**src/rtl/booths_divider.sv**
```systemverilog
`default_nettype none
// ============================================================================
// Module   : booths_divider
// Purpose  : Sequential signed restoring divider, one quotient bit per cycle,
//            truncating semantics, load/done handshake.
//            Build option DIV_ZERO_FAST_EN: divide-by-zero skips iteration.
// Revision : 1.0 - initial release
// ============================================================================
module booths_divider #(
    parameter int N = 32
) (
    input  logic         clk,
    input  logic         rst_n,
    input  logic         load,
    input  logic [N-1:0] A,
    input  logic [N-1:0] B,
    output logic         done,
    output logic [N-1:0] Q,
    output logic [N-1:0] R,
    output logic         div_by_zero
);

    localparam int                C_CW        = $clog2(N) + 1;
    localparam logic [C_CW-1:0]   c_cnt_init  = C_CW'(N);
    localparam logic [C_CW-1:0]   c_cnt_last  = C_CW'(1);

    localparam logic [2:0] c_st_idle     = 3'd0;
    localparam logic [2:0] c_st_init     = 3'd1;
    localparam logic [2:0] c_st_iter     = 3'd2;
    localparam logic [2:0] c_st_sign_fix = 3'd3;
    localparam logic [2:0] c_st_done     = 3'd4;

    logic [2:0]      r_state;
    logic [2:0]      w_next_state;

    logic [N-1:0]    r_a;
    logic [N-1:0]    r_b;
    logic [N-1:0]    r_dq;
    logic [N:0]      r_pr;
    logic [N-1:0]    r_dm;
    logic            r_qneg;
    logic            r_rneg;
    logic            r_zf;
    logic [C_CW-1:0] r_cnt;
    logic [N-1:0]    r_qf;
    logic [N-1:0]    r_rf;

    logic            r_done;
    logic [N-1:0]    r_q;
    logic [N-1:0]    r_r;
    logic            r_dbz;

    logic            w_capture;
    logic            w_init;
    logic            w_iter;
    logic            w_fix;
    logic            w_finish;

    logic [N-1:0]    w_a_mag;
    logic [N-1:0]    w_b_mag;
    logic [N+1:0]    w_trial;

    // |MIN| negates to itself, which is the correct unsigned magnitude.
    assign w_a_mag = r_a[N-1] ? (~r_a + 1'b1) : r_a;
    assign w_b_mag = r_b[N-1] ? (~r_b + 1'b1) : r_b;
    // PR stays below DM, so its top bit is always 0; the extra width keeps the borrow visible.
    assign w_trial = {r_pr, r_dq[N-1]} - {2'b00, r_dm};

    // ---------------- state register ----------------
    always_ff @(posedge clk) begin
        if (!rst_n) begin
            r_state <= c_st_idle;
        end else begin
            r_state <= w_next_state;
        end
    end

    // ---------------- next-state logic ----------------
    always_comb begin
        w_next_state = r_state;
        case (r_state)
            c_st_idle:     w_next_state = load ? c_st_init : c_st_idle;
`ifdef DIV_ZERO_FAST_EN
            c_st_init:     w_next_state = (r_b == '0) ? c_st_sign_fix : c_st_iter;
`else
            c_st_init:     w_next_state = c_st_iter;
`endif
            c_st_iter:     w_next_state = (r_cnt == c_cnt_last) ? c_st_sign_fix : c_st_iter;
            c_st_sign_fix: w_next_state = c_st_done;
            c_st_done:     w_next_state = c_st_idle;
            default:       w_next_state = c_st_idle;
        endcase
    end

    // ---------------- output / control decode ----------------
    always_comb begin
        w_capture = 1'b0;
        w_init    = 1'b0;
        w_iter    = 1'b0;
        w_fix     = 1'b0;
        w_finish  = 1'b0;
        case (r_state)
            c_st_idle:     w_capture = load;
            c_st_init:     w_init    = 1'b1;
            c_st_iter:     w_iter    = 1'b1;
            c_st_sign_fix: w_fix     = 1'b1;
            c_st_done:     w_finish  = 1'b1;
            default:       w_capture = 1'b0;
        endcase
    end

    // ---------------- datapath ----------------
    always_ff @(posedge clk) begin
        if (!rst_n) begin
            r_a    <= '0;
            r_b    <= '0;
            r_dq   <= '0;
            r_pr   <= '0;
            r_dm   <= '0;
            r_qneg <= 1'b0;
            r_rneg <= 1'b0;
            r_zf   <= 1'b0;
            r_cnt  <= '0;
            r_qf   <= '0;
            r_rf   <= '0;
            r_done <= 1'b0;
            r_q    <= '0;
            r_r    <= '0;
            r_dbz  <= 1'b0;
        end else begin
            r_done <= w_finish;
            if (w_capture) begin
                r_a <= A;
                r_b <= B;
            end
            if (w_init) begin
                r_dq   <= w_a_mag;
                r_dm   <= w_b_mag;
                r_pr   <= '0;
                r_cnt  <= c_cnt_init;
                r_qneg <= r_a[N-1] ^ r_b[N-1];
                r_rneg <= r_a[N-1];
                r_zf   <= (r_b == '0);
            end
            if (w_iter) begin
                if (!w_trial[N+1]) begin
                    r_pr <= w_trial[N:0];
                    r_dq <= {r_dq[N-2:0], 1'b1};
                end else begin
                    r_pr <= {r_pr[N-1:0], r_dq[N-1]};
                    r_dq <= {r_dq[N-2:0], 1'b0};
                end
                r_cnt <= r_cnt - 1'b1;
            end
            if (w_fix) begin
                if (r_zf) begin
                    r_qf <= '1;
                    r_rf <= r_a;
                end else begin
                    r_qf <= r_qneg ? (~r_dq + 1'b1) : r_dq;
                    r_rf <= r_rneg ? (~r_pr[N-1:0] + 1'b1) : r_pr[N-1:0];
                end
            end
            if (w_finish) begin
                r_q   <= r_qf;
                r_r   <= r_rf;
                r_dbz <= r_zf;
            end
        end
    end

    assign done        = r_done;
    assign Q           = r_q;
    assign R           = r_r;
    assign div_by_zero = r_dbz;

endmodule
`default_nettype wire
```
**config.mk**
```make
export PLATFORM = asap7
export DESIGN_NAME = booths_divider
export DESIGN_NICKNAME = d
export VERILOG_FILES = /design/src/rtl/booths_divider.sv
export SDC_FILE = /design/constraint.sdc
export NUM_CORES = 1
export LEC_CHECK = 0
export BUFFER_PORTS_ARGS = -buffer_cell BUFx4_ASAP7_75t_R
export CAP_MARGIN = 20
export CORE_MARGIN = 1
export CORE_UTILIZATION = 55
export CORNER = BC
export CTS_BUF_LIST = BUFx4_ASAP7_75t_R BUFx8_ASAP7_75t_R
export CTS_CLUSTER_SIZE = 12
export DETAILED_ROUTE_END_ITERATION = 8
export PLACE_DENSITY = 0.75
export SLEW_MARGIN = 30
export SYNTH_ARGS = -nofsm -noshare
export SYNTH_HDL_FRONTEND = slang
export SYNTH_SLANG_ARGS = --single-unit
```
**constraint.sdc**
```tcl
# times in ps, capacitances in fF
create_clock -name clk -period 749 [get_ports clk]
set_input_delay 187.25 -clock clk [delete_from_list [all_inputs] [get_ports clk]]
set_output_delay 187.25 -clock clk [all_outputs]
set_load 0.5 [all_outputs]
```
==> results of run 1 <==
-- kinds of logic (layout without fill, tap and decap cells) --
| kind of cell | Yosys count | after routing |
|---|---|---|
| AND/OR/NAND/NOR | 602 | 602 |
| adder cells (fa/ha/maj) | 14 | 14 |
| buffers and inverters | 310 | 361 |
| flip-flops | 303 | 303 |
| XOR/XNOR | 154 | 154 |
| AO/OA/AOI/OAI | 594 | 594 |
-- placed cells by master (no fill, tap or decap), drive strengths merged, types with 16 or more instances in the layout --
cell,Yosys,final
AND4,41,41
AND3,88,88
XOR2,67,67
AO32,36,36
DFFHQN,303,303
OR2,48,48
NOR2,31,31
NAND2,191,191
OA21,34,34
AO21,130,130
AND5,16,16
OAI21,45,45
AOI211,33,33
OAI22,32,32
INV,145,151
OR3,65,65
OA211,235,235
BUF,165,209
XNOR2,87,87
AND2,109,109
-- flip-flops by register name (all words and copies together) (netlist names), 3 cells and up --
name and count:
r_qf 32, r_dm 32, r_b 32, R 32
r_cnt 6, r_rf 32, r_a 32, r_state 3
r_dq 32, Q 32, r_pr 33
-- layer usage --
layer	vias to the layer above	routed length [um]	GRT usage (%)
M3	1179	2497	20.88
M5	2	144	2.235
M4	150	668	3.830
M1	7037	-	-
M6	0	0	0
M2	10260	2309	30.44
M7	-	0	0.01000
-- area by class of cell --
class                   count  area, sq um
inverters                 145        6.357
flip-flops and latches    303        88.35
well taps                 158        4.607
clock buffers              57        9.317
multi-input cells        1364        150.7
clock inverters             7       0.7582
fillers                  2285        184.0
repair buffers            152        16.62
-- how the worst min path moves through the flow --
stage | from | to | slack [ps] | depth (start not counted)
after detailed placement | r_rf[25]$_SDFFE_PN0P_ | r_rf[25]$_SDFFE_PN0P_ | 42 | 1
after floorplan | r_rf[11]$_SDFFE_PN0P_ | r_rf[11]$_SDFFE_PN0P_ | 41 | 1
after CTS | r_rf[1]$_SDFFE_PN0P_ | r_rf[1]$_SDFFE_PN0P_ | 42 | 1
final | r_rf[1]$_SDFFE_PN0P_ | r_rf[1]$_SDFFE_PN0P_ | 42 | 1
after global placement | r_rf[1]$_SDFFE_PN0P_ | r_rf[1]$_SDFFE_PN0P_ | 42 | 1
after global routing | r_rf[25]$_SDFFE_PN0P_ | r_rf[25]$_SDFFE_PN0P_ | 43 | 1
-- stage by stage --
| step | power (W) | utilization, % | cell area, sq um | hold slack [ps] |
|---|---|---|---|---|
| after floorplan | 0.001343 | - | 257.8 | 40.53 |
| after global placement | 0.001388 | 57.44 | 264.7 | 41.63 |
| after detailed placement | 0.001395 | 57.58 | 265.3 | 41.70 |
| after CTS | 0.001931 | 59.77 | 275.4 | 42.41 |
| after global routing | 0.001984 | 60.05 | 276.7 | 43.05 |
| final | 0.001938 | 60.05 | 276.7 | 42.05 |
-- power by group --
part           switching (W)  internal [W]
logic               0.000311      0.000350
clock network       0.000229      0.000321
registers          0.0000609      0.000666
total               0.000602       0.00134
==> summary.txt, run 1 <==
Status
  – Run status: complete, no violations

CTS
  – Number of buffers inserted during clock tree synthesis: 37
  – TritonCTS clock tree: built
  – Count of cells resized by post-cts repair: 0
  – Root buffer cell: BUFx8_ASAP7_75t_R
  – Maximum count of clock buffers along a single path: 3
  – Clock insertion delay at the later pin of the skew report: 65 ps
  – Clock-pin slew on the worst setup and hold paths: 11 ps
  – Total setup buffers inserted after CTS: 0
  – TritonCTS sink count: 303
  – Number of levels the H-tree was split into: 2
  – Hold-fix buffers, CTS: 0

Worst setup path
  – Timing endpoint of the critical path: r_pr[9]$_SDFFE_PN0P_
  – Largest fanout on the critical path: 49
  – Startpoint types: flip-flop
  – Number of logic stages on the critical path including buffering: 9
  – Data arrival time of the critical path: 458 ps
  – CP cell instances: INVx2 -> OA211x2 -> OR4x1 -> OA22x2 -> OA211x2 -> OR4x1 -> XNOR2x2 -> OR3x1 -> OA211x2
  – Crit end category: flip-flop
  – Required time worst endpoint: 810 ps
  – Top delay family on crit path: compound AO/OA/AOI/OAI gates
  – Reg2reg start: r_pr[7]$_SDFFE_PN0P_
  – Most common cell on crit path: OA211x2_ASAP7_75t_R
  – Critical Path Max Stage Delay: 70 ps
  – Critical register-to-register path endpoint: r_pr[9]$_SDFFE_PN0P_
  – WS Path Type: flip-flop to flip-flop
  – Buffers plus inverters on the worst setup path: 1
  – Worst R2R Setup Slack: 352 ps
  – Critical path origin: r_pr[7]$_SDFFE_PN0P_
  – Slowest CP cell: XNOR2x2_ASAP7_75t_R
  – R2R depth: 9

Detailed routing
  – Residual DRC count: 0
  – Average via count per standard cell: 8.520
  – Mean routed wirelength per cell: 2.571 um
  – Violation count after the first detailed-routing iteration: 608
  – Overall routed net length: 5.621 mm
  – Number of iterations in the first detailed-routing pass: 6
  – DR vias: 18620
  – Remaining antenna violation count: 0

Die
  – Total I/O pin count: 133
  – DIE HEIGHT: 23.65 um
  – Floorplan die area: 559.3 sq um
  – Initial standard-cell utilization of the core: 55.96%
  – Die outline width: 23.65 um
  – Placeable core region: 460.7 sq um
  – Placement row count: 79

Run
  – Count of max-cap constraint violations: 0

Global routing
  – Number of global-route vias before repair: 15720
  – GR Util All Layers: 11.66%
  – First-pass GRT wire length: 8.539 mm
  – Largest net degree at the start of global routing: 102
  – Total congestion overflow after global routing: 0

Place
  – Weighted congestion reported at the end of routability-driven placement: 0.6154
  – Count of buffers from port buffering: 132
  – Number of placed instances, taps included: 2117
  – Setup slack at placement: 300.5 ps
  – Dpl hpwl: 4.046 mm

Logic synthesis
  – Yosys cell types: 40
  – Seq/Total Area, Yosys: 34.27%
  – Largest cells by area after synthesis: DFFHQNx1_ASAP7_75t_R, OA211x2_ASAP7_75t_R, NAND2x1_ASAP7_75t_R
  – Count of warnings emitted by yosys: 1
  – Main combinational cell family by area after synthesis: compound AO/OA/AOI/OAI gates
  – Synth top area share: 34.27%
  – Gate count after technology mapping: 1977
  – Main synth FF type: DFFHQNx1_ASAP7_75t_R
  – Top cell types by occurrence after synthesis: DFFHQNx1_ASAP7_75t_R, OA211x2_ASAP7_75t_R, NAND2x1_ASAP7_75t_R
  – Total standard cell area after synthesis: 257.8 sq um
  – Most used standard cell by instance count after synthesis: DFFHQNx1_ASAP7_75t_R
  – Net count after synthesis: 2045
  – FF+latch count, synth: 303
  – Complex-gate fraction of the synthesized area: 26.91%
  – Async set or reset register ratio after synthesis: 0%
  – Library cell occupying the most area in the post-synthesis netlist: DFFHQNx1_ASAP7_75t_R
  – Area share of xor/xnor cells in the synthesized design: 9.580%
  – Mean cell area of the mapped netlist: 0.1304 sq um
  – Post-synthesis simple-gate area fraction: 21.17%
  – Fraction of the mapped netlist area in adder cells: 0.7409%

Min path
  – Tightest Hold Check Type: flip-flop to flip-flop

Power and ir drop
  – Power per standard cell area: 7004 nW/um^2
  – Static leakage power: 199.0 nW
  – IR drop worst, VDD: 3.059 mV

Cells and area
  – Area growth from synthesis to layout: 7.324%
  – Non-filler cells, final: 2186
  – Ant. Diodes: 0
  – Ratio of cells with drive above 1 in the final layout: 40.68%
  – Count of nets after finishing: 2071

STA
  – Number of pins exceeding their max-slew limit in the final report: 0
  – Final period utilization: 52.98%
  – Setup ws final: 352.2 ps
  – Number of failing hold endpoints at the final stage: 0
  – Peak Freq: 2520 MHz
  – Setup repair after global routing missed its margin: no
  – Number of setup violations in the final report: 0
  – Slew at the pin closest to its max-slew limit: 205.1 ps
  – Total Negative Setup Slacks: 0 ps
  – Worst clock skew on the final layout: 4.707 ps
  – Worst slew slack as a fraction of its limit: 35.90%
  – Min Clock Period, post-route: 396.8 ps
No activity file was read; power rests on OpenSTA's default activity.
==> inputs of run 2 (changes only) <==
==> constraint.sdc (replaced) <==
# times in ps, capacitances in fF
create_clock -name clk -period 390 [get_ports clk]
set_input_delay 97.5 -clock clk [delete_from_list [all_inputs] [get_ports clk]]
set_output_delay 97.5 -clock clk [all_outputs]
set_load 0.5 [all_outputs]
==> summary.txt, run 2 (synthesis gave the netlist of run 1 again) <==
Place
  – DP Area: 266.8 sq um
  – Number of placed instances, taps included: 2135
  – Weighted congestion reported at the end of routability-driven placement: 0.6039
  – Dpl hpwl: 4.213 mm
  – Count of buffers from port buffering: 132

STA
  – Min Clock Period, post-route: 359.6 ps
  – Final period utilization: 92.21%
  – Total Negative Setup Slacks: 0 ps
  – Number of failing hold endpoints at the final stage: 0
  – Smallest hold slack: 42.19 ps
  – Slew at the pin closest to its max-slew limit: 189.1 ps
  – Peak Freq: 2781 MHz
  – Worst slew slack as a fraction of its limit: 40.90%
  – Setup repair after global routing missed its margin: no
  – Worst clock skew on the final layout: 5.452 ps
  – Number of setup violations in the final report: 0
  – Number of pins exceeding their max-slew limit in the final report: 0

Power and ir drop
  – Power per standard cell area: 13360 nW/um^2
  – Combinational Power Share: 35.1%
  – Switching fraction of total power: 31.48%
  – Clock share of power: 27.3%
  – Static leakage power: 198.5 nW
  – Sequential cell fraction of total power: 37.6%
  – IR drop worst, VDD: 4.294 mV
  – Power dissipated by switching net loads: 0.001163 W
  – Total power: 0.003694 W
  – Internal power summed over all cells: 0.002531 W

CTS
  – Hold-fix buffers, CTS: 0
  – Number of buffers inserted during clock tree synthesis: 36
  – Maximum count of clock buffers along a single path: 3
  – Total setup buffers inserted after CTS: 0
  – TritonCTS clock tree: built
  – Count of cells resized by post-cts repair: 0
  – Clock-pin slew on the worst setup and hold paths: 12 ps
  – Number of levels the H-tree was split into: 2
  – Clock insertion delay at the later pin of the skew report: 65 ps
  – TritonCTS sink count: 303
  – Root buffer cell: BUFx8_ASAP7_75t_R

Detailed routing
  – Violation count after the first detailed-routing iteration: 621
  – Overall routed net length: 5.695 mm
  – Mean routed wirelength per cell: 2.589 um
  – Remaining antenna violation count: 0
  – Average via count per standard cell: 8.460
  – Number of iterations in the first detailed-routing pass: 4
  – Residual DRC count: 0
  – DR vias: 18610

Status
  – Run status: complete, no violations

Global routing
  – GR Util All Layers: 11.87%
  – Total congestion overflow after global routing: 0
  – Largest net degree at the start of global routing: 105
  – First-pass GRT wire length: 8.610 mm
  – Number of global-route vias before repair: 15980

Cells and area
  – Area growth from synthesis to layout: 7.222%
  – Top reg by flops: r_pr
  – Area of combinational cells with multiple inputs: 150.7 sq um
  – Count of nets after finishing: 2085
  – Leading cell types in the layout, fill and taps excluded: DFFHQNx1_ASAP7_75t_R, OA211x2_ASAP7_75t_R, NAND2x1_ASAP7_75t_R
  – Filler cell count: 2326
  – Ant. Diodes: 0
  – Non-filler cells, final: 2200
  – Summed area of non-filler cells in the final layout: 276.4 sq um
  – Ratio of cells with drive above 1 in the final layout: 41.09%
  – Sequential cell area: 88.35 sq um
  – Most common cell after layout, fill and taps aside: DFFHQNx1_ASAP7_75t_R
  – Max FFs per register: 33

Worst setup path
  – Buffers plus inverters on the worst setup path: 2
  – Required time worst endpoint: 444 ps
  – CP cell instances: INVx1 -> OA211x2 -> OR4x1 -> OA22x2 -> OA211x2 -> OR4x1 -> XNOR2x2 -> BUFx6f -> OR5x1 -> NAND2x1
  – Startpoint types: flip-flop
  – Data arrival time of the critical path: 413 ps
  – Largest fanout on the critical path: 20
  – Critical Path Max Stage Delay: 52 ps
  – Slowest CP cell: DFFHQNx1_ASAP7_75t_R
  – Crit end category: flip-flop
  – WS Path Type: flip-flop to flip-flop
  – Top delay family on crit path: simple AND/OR/NAND/NOR gates

Die
  – DIE HEIGHT: 23.65 um
  – Die outline width: 23.65 um
  – Placement row count: 79
  – Total I/O pin count: 133
  – Floorplan die area: 559.3 sq um
  – Initial standard-cell utilization of the core: 55.96%
  – Placeable core region: 460.7 sq um

Min path
  – Tightest Hold Check Type: flip-flop to flip-flop

Run
  – Count of max-cap constraint violations: 0
==> run 2: cell count changes in the layout (fill, tap and decap cells not counted) <==
| cell | delta |
|---|---|
| BUFx16f_ASAP7_75t_R | -5 |
| BUFx3_ASAP7_75t_R | +14 |
| BUFx4_ASAP7_75t_R | +3 |
| BUFx6f_ASAP7_75t_R | +6 |
| BUFx8_ASAP7_75t_R | -5 |
| CKINVDCx5p33_ASAP7_75t_R | -1 |
| INVx2_ASAP7_75t_R | +1 |
| INVx3_ASAP7_75t_R | +1 |
==> run 2: area by class of cell <==
type                       instances  share of cell area [%]
multi-input combinational       1364                   54.51
sequential                       303                   31.96
timing repair buffer             167                   6.192
clock buffer                      55                   3.165
inverter                         145                   2.300
tap                              158                   1.667
clock inverter                     8                  0.2057
==> run 2: final timing paths <==
kind | startpoint | end | slack [ps] | depth (start not counted)
worst max-delay path | r_pr[9]$_SDFFE_PN0P_ | r_pr[30]$_SDFFE_PN0P_ | 30 | 10
worst min-delay path | r_rf[13]$_SDFFE_PN0P_ | r_rf[13]$_SDFFE_PN0P_ | 42 | 1
worst max register to register | r_pr[9]$_SDFFE_PN0P_ | r_pr[30]$_SDFFE_PN0P_ | 30 | 10
worst min register to register | r_rf[13]$_SDFFE_PN0P_ | r_rf[13]$_SDFFE_PN0P_ | 42 | 1
==> run 2: power groups by stage <==
stage                     clock network (W)  registers [W]  logic [W]
after global placement                    0        0.00143    0.00127
after floorplan                           0        0.00138    0.00120
after global routing                0.00105        0.00139    0.00133
after CTS                           0.00101        0.00139    0.00128
final                               0.00101        0.00139    0.00130
after detailed placement                  0        0.00143    0.00127
==> run 2: stage by stage <==
stage	utilization, %	setup slack [ps]
3_5_place_dp	57.90	38.24
2_1_floorplan	-	65.45
4_1_cts	59.92	39.70
6_report	60.00	30.38
3_3_place_gp	57.90	41.80
5_1_grt	60.00	25.04
==> run 2: metal layers <==
| metal | routed length (um) | part of all wire (%) | track usage, % |
|---|---|---|---|
| M2 | 2304 | 40 | 31.15 |
| M3 | 2549 | 45 | 21.69 |
| M4 | 712 | 13 | 3.346 |
| M5 | 128 | 2.2 | 2.078 |
| M6 | 0 | 0 | 0 |
| M7 | 0 | 0 | 0 |
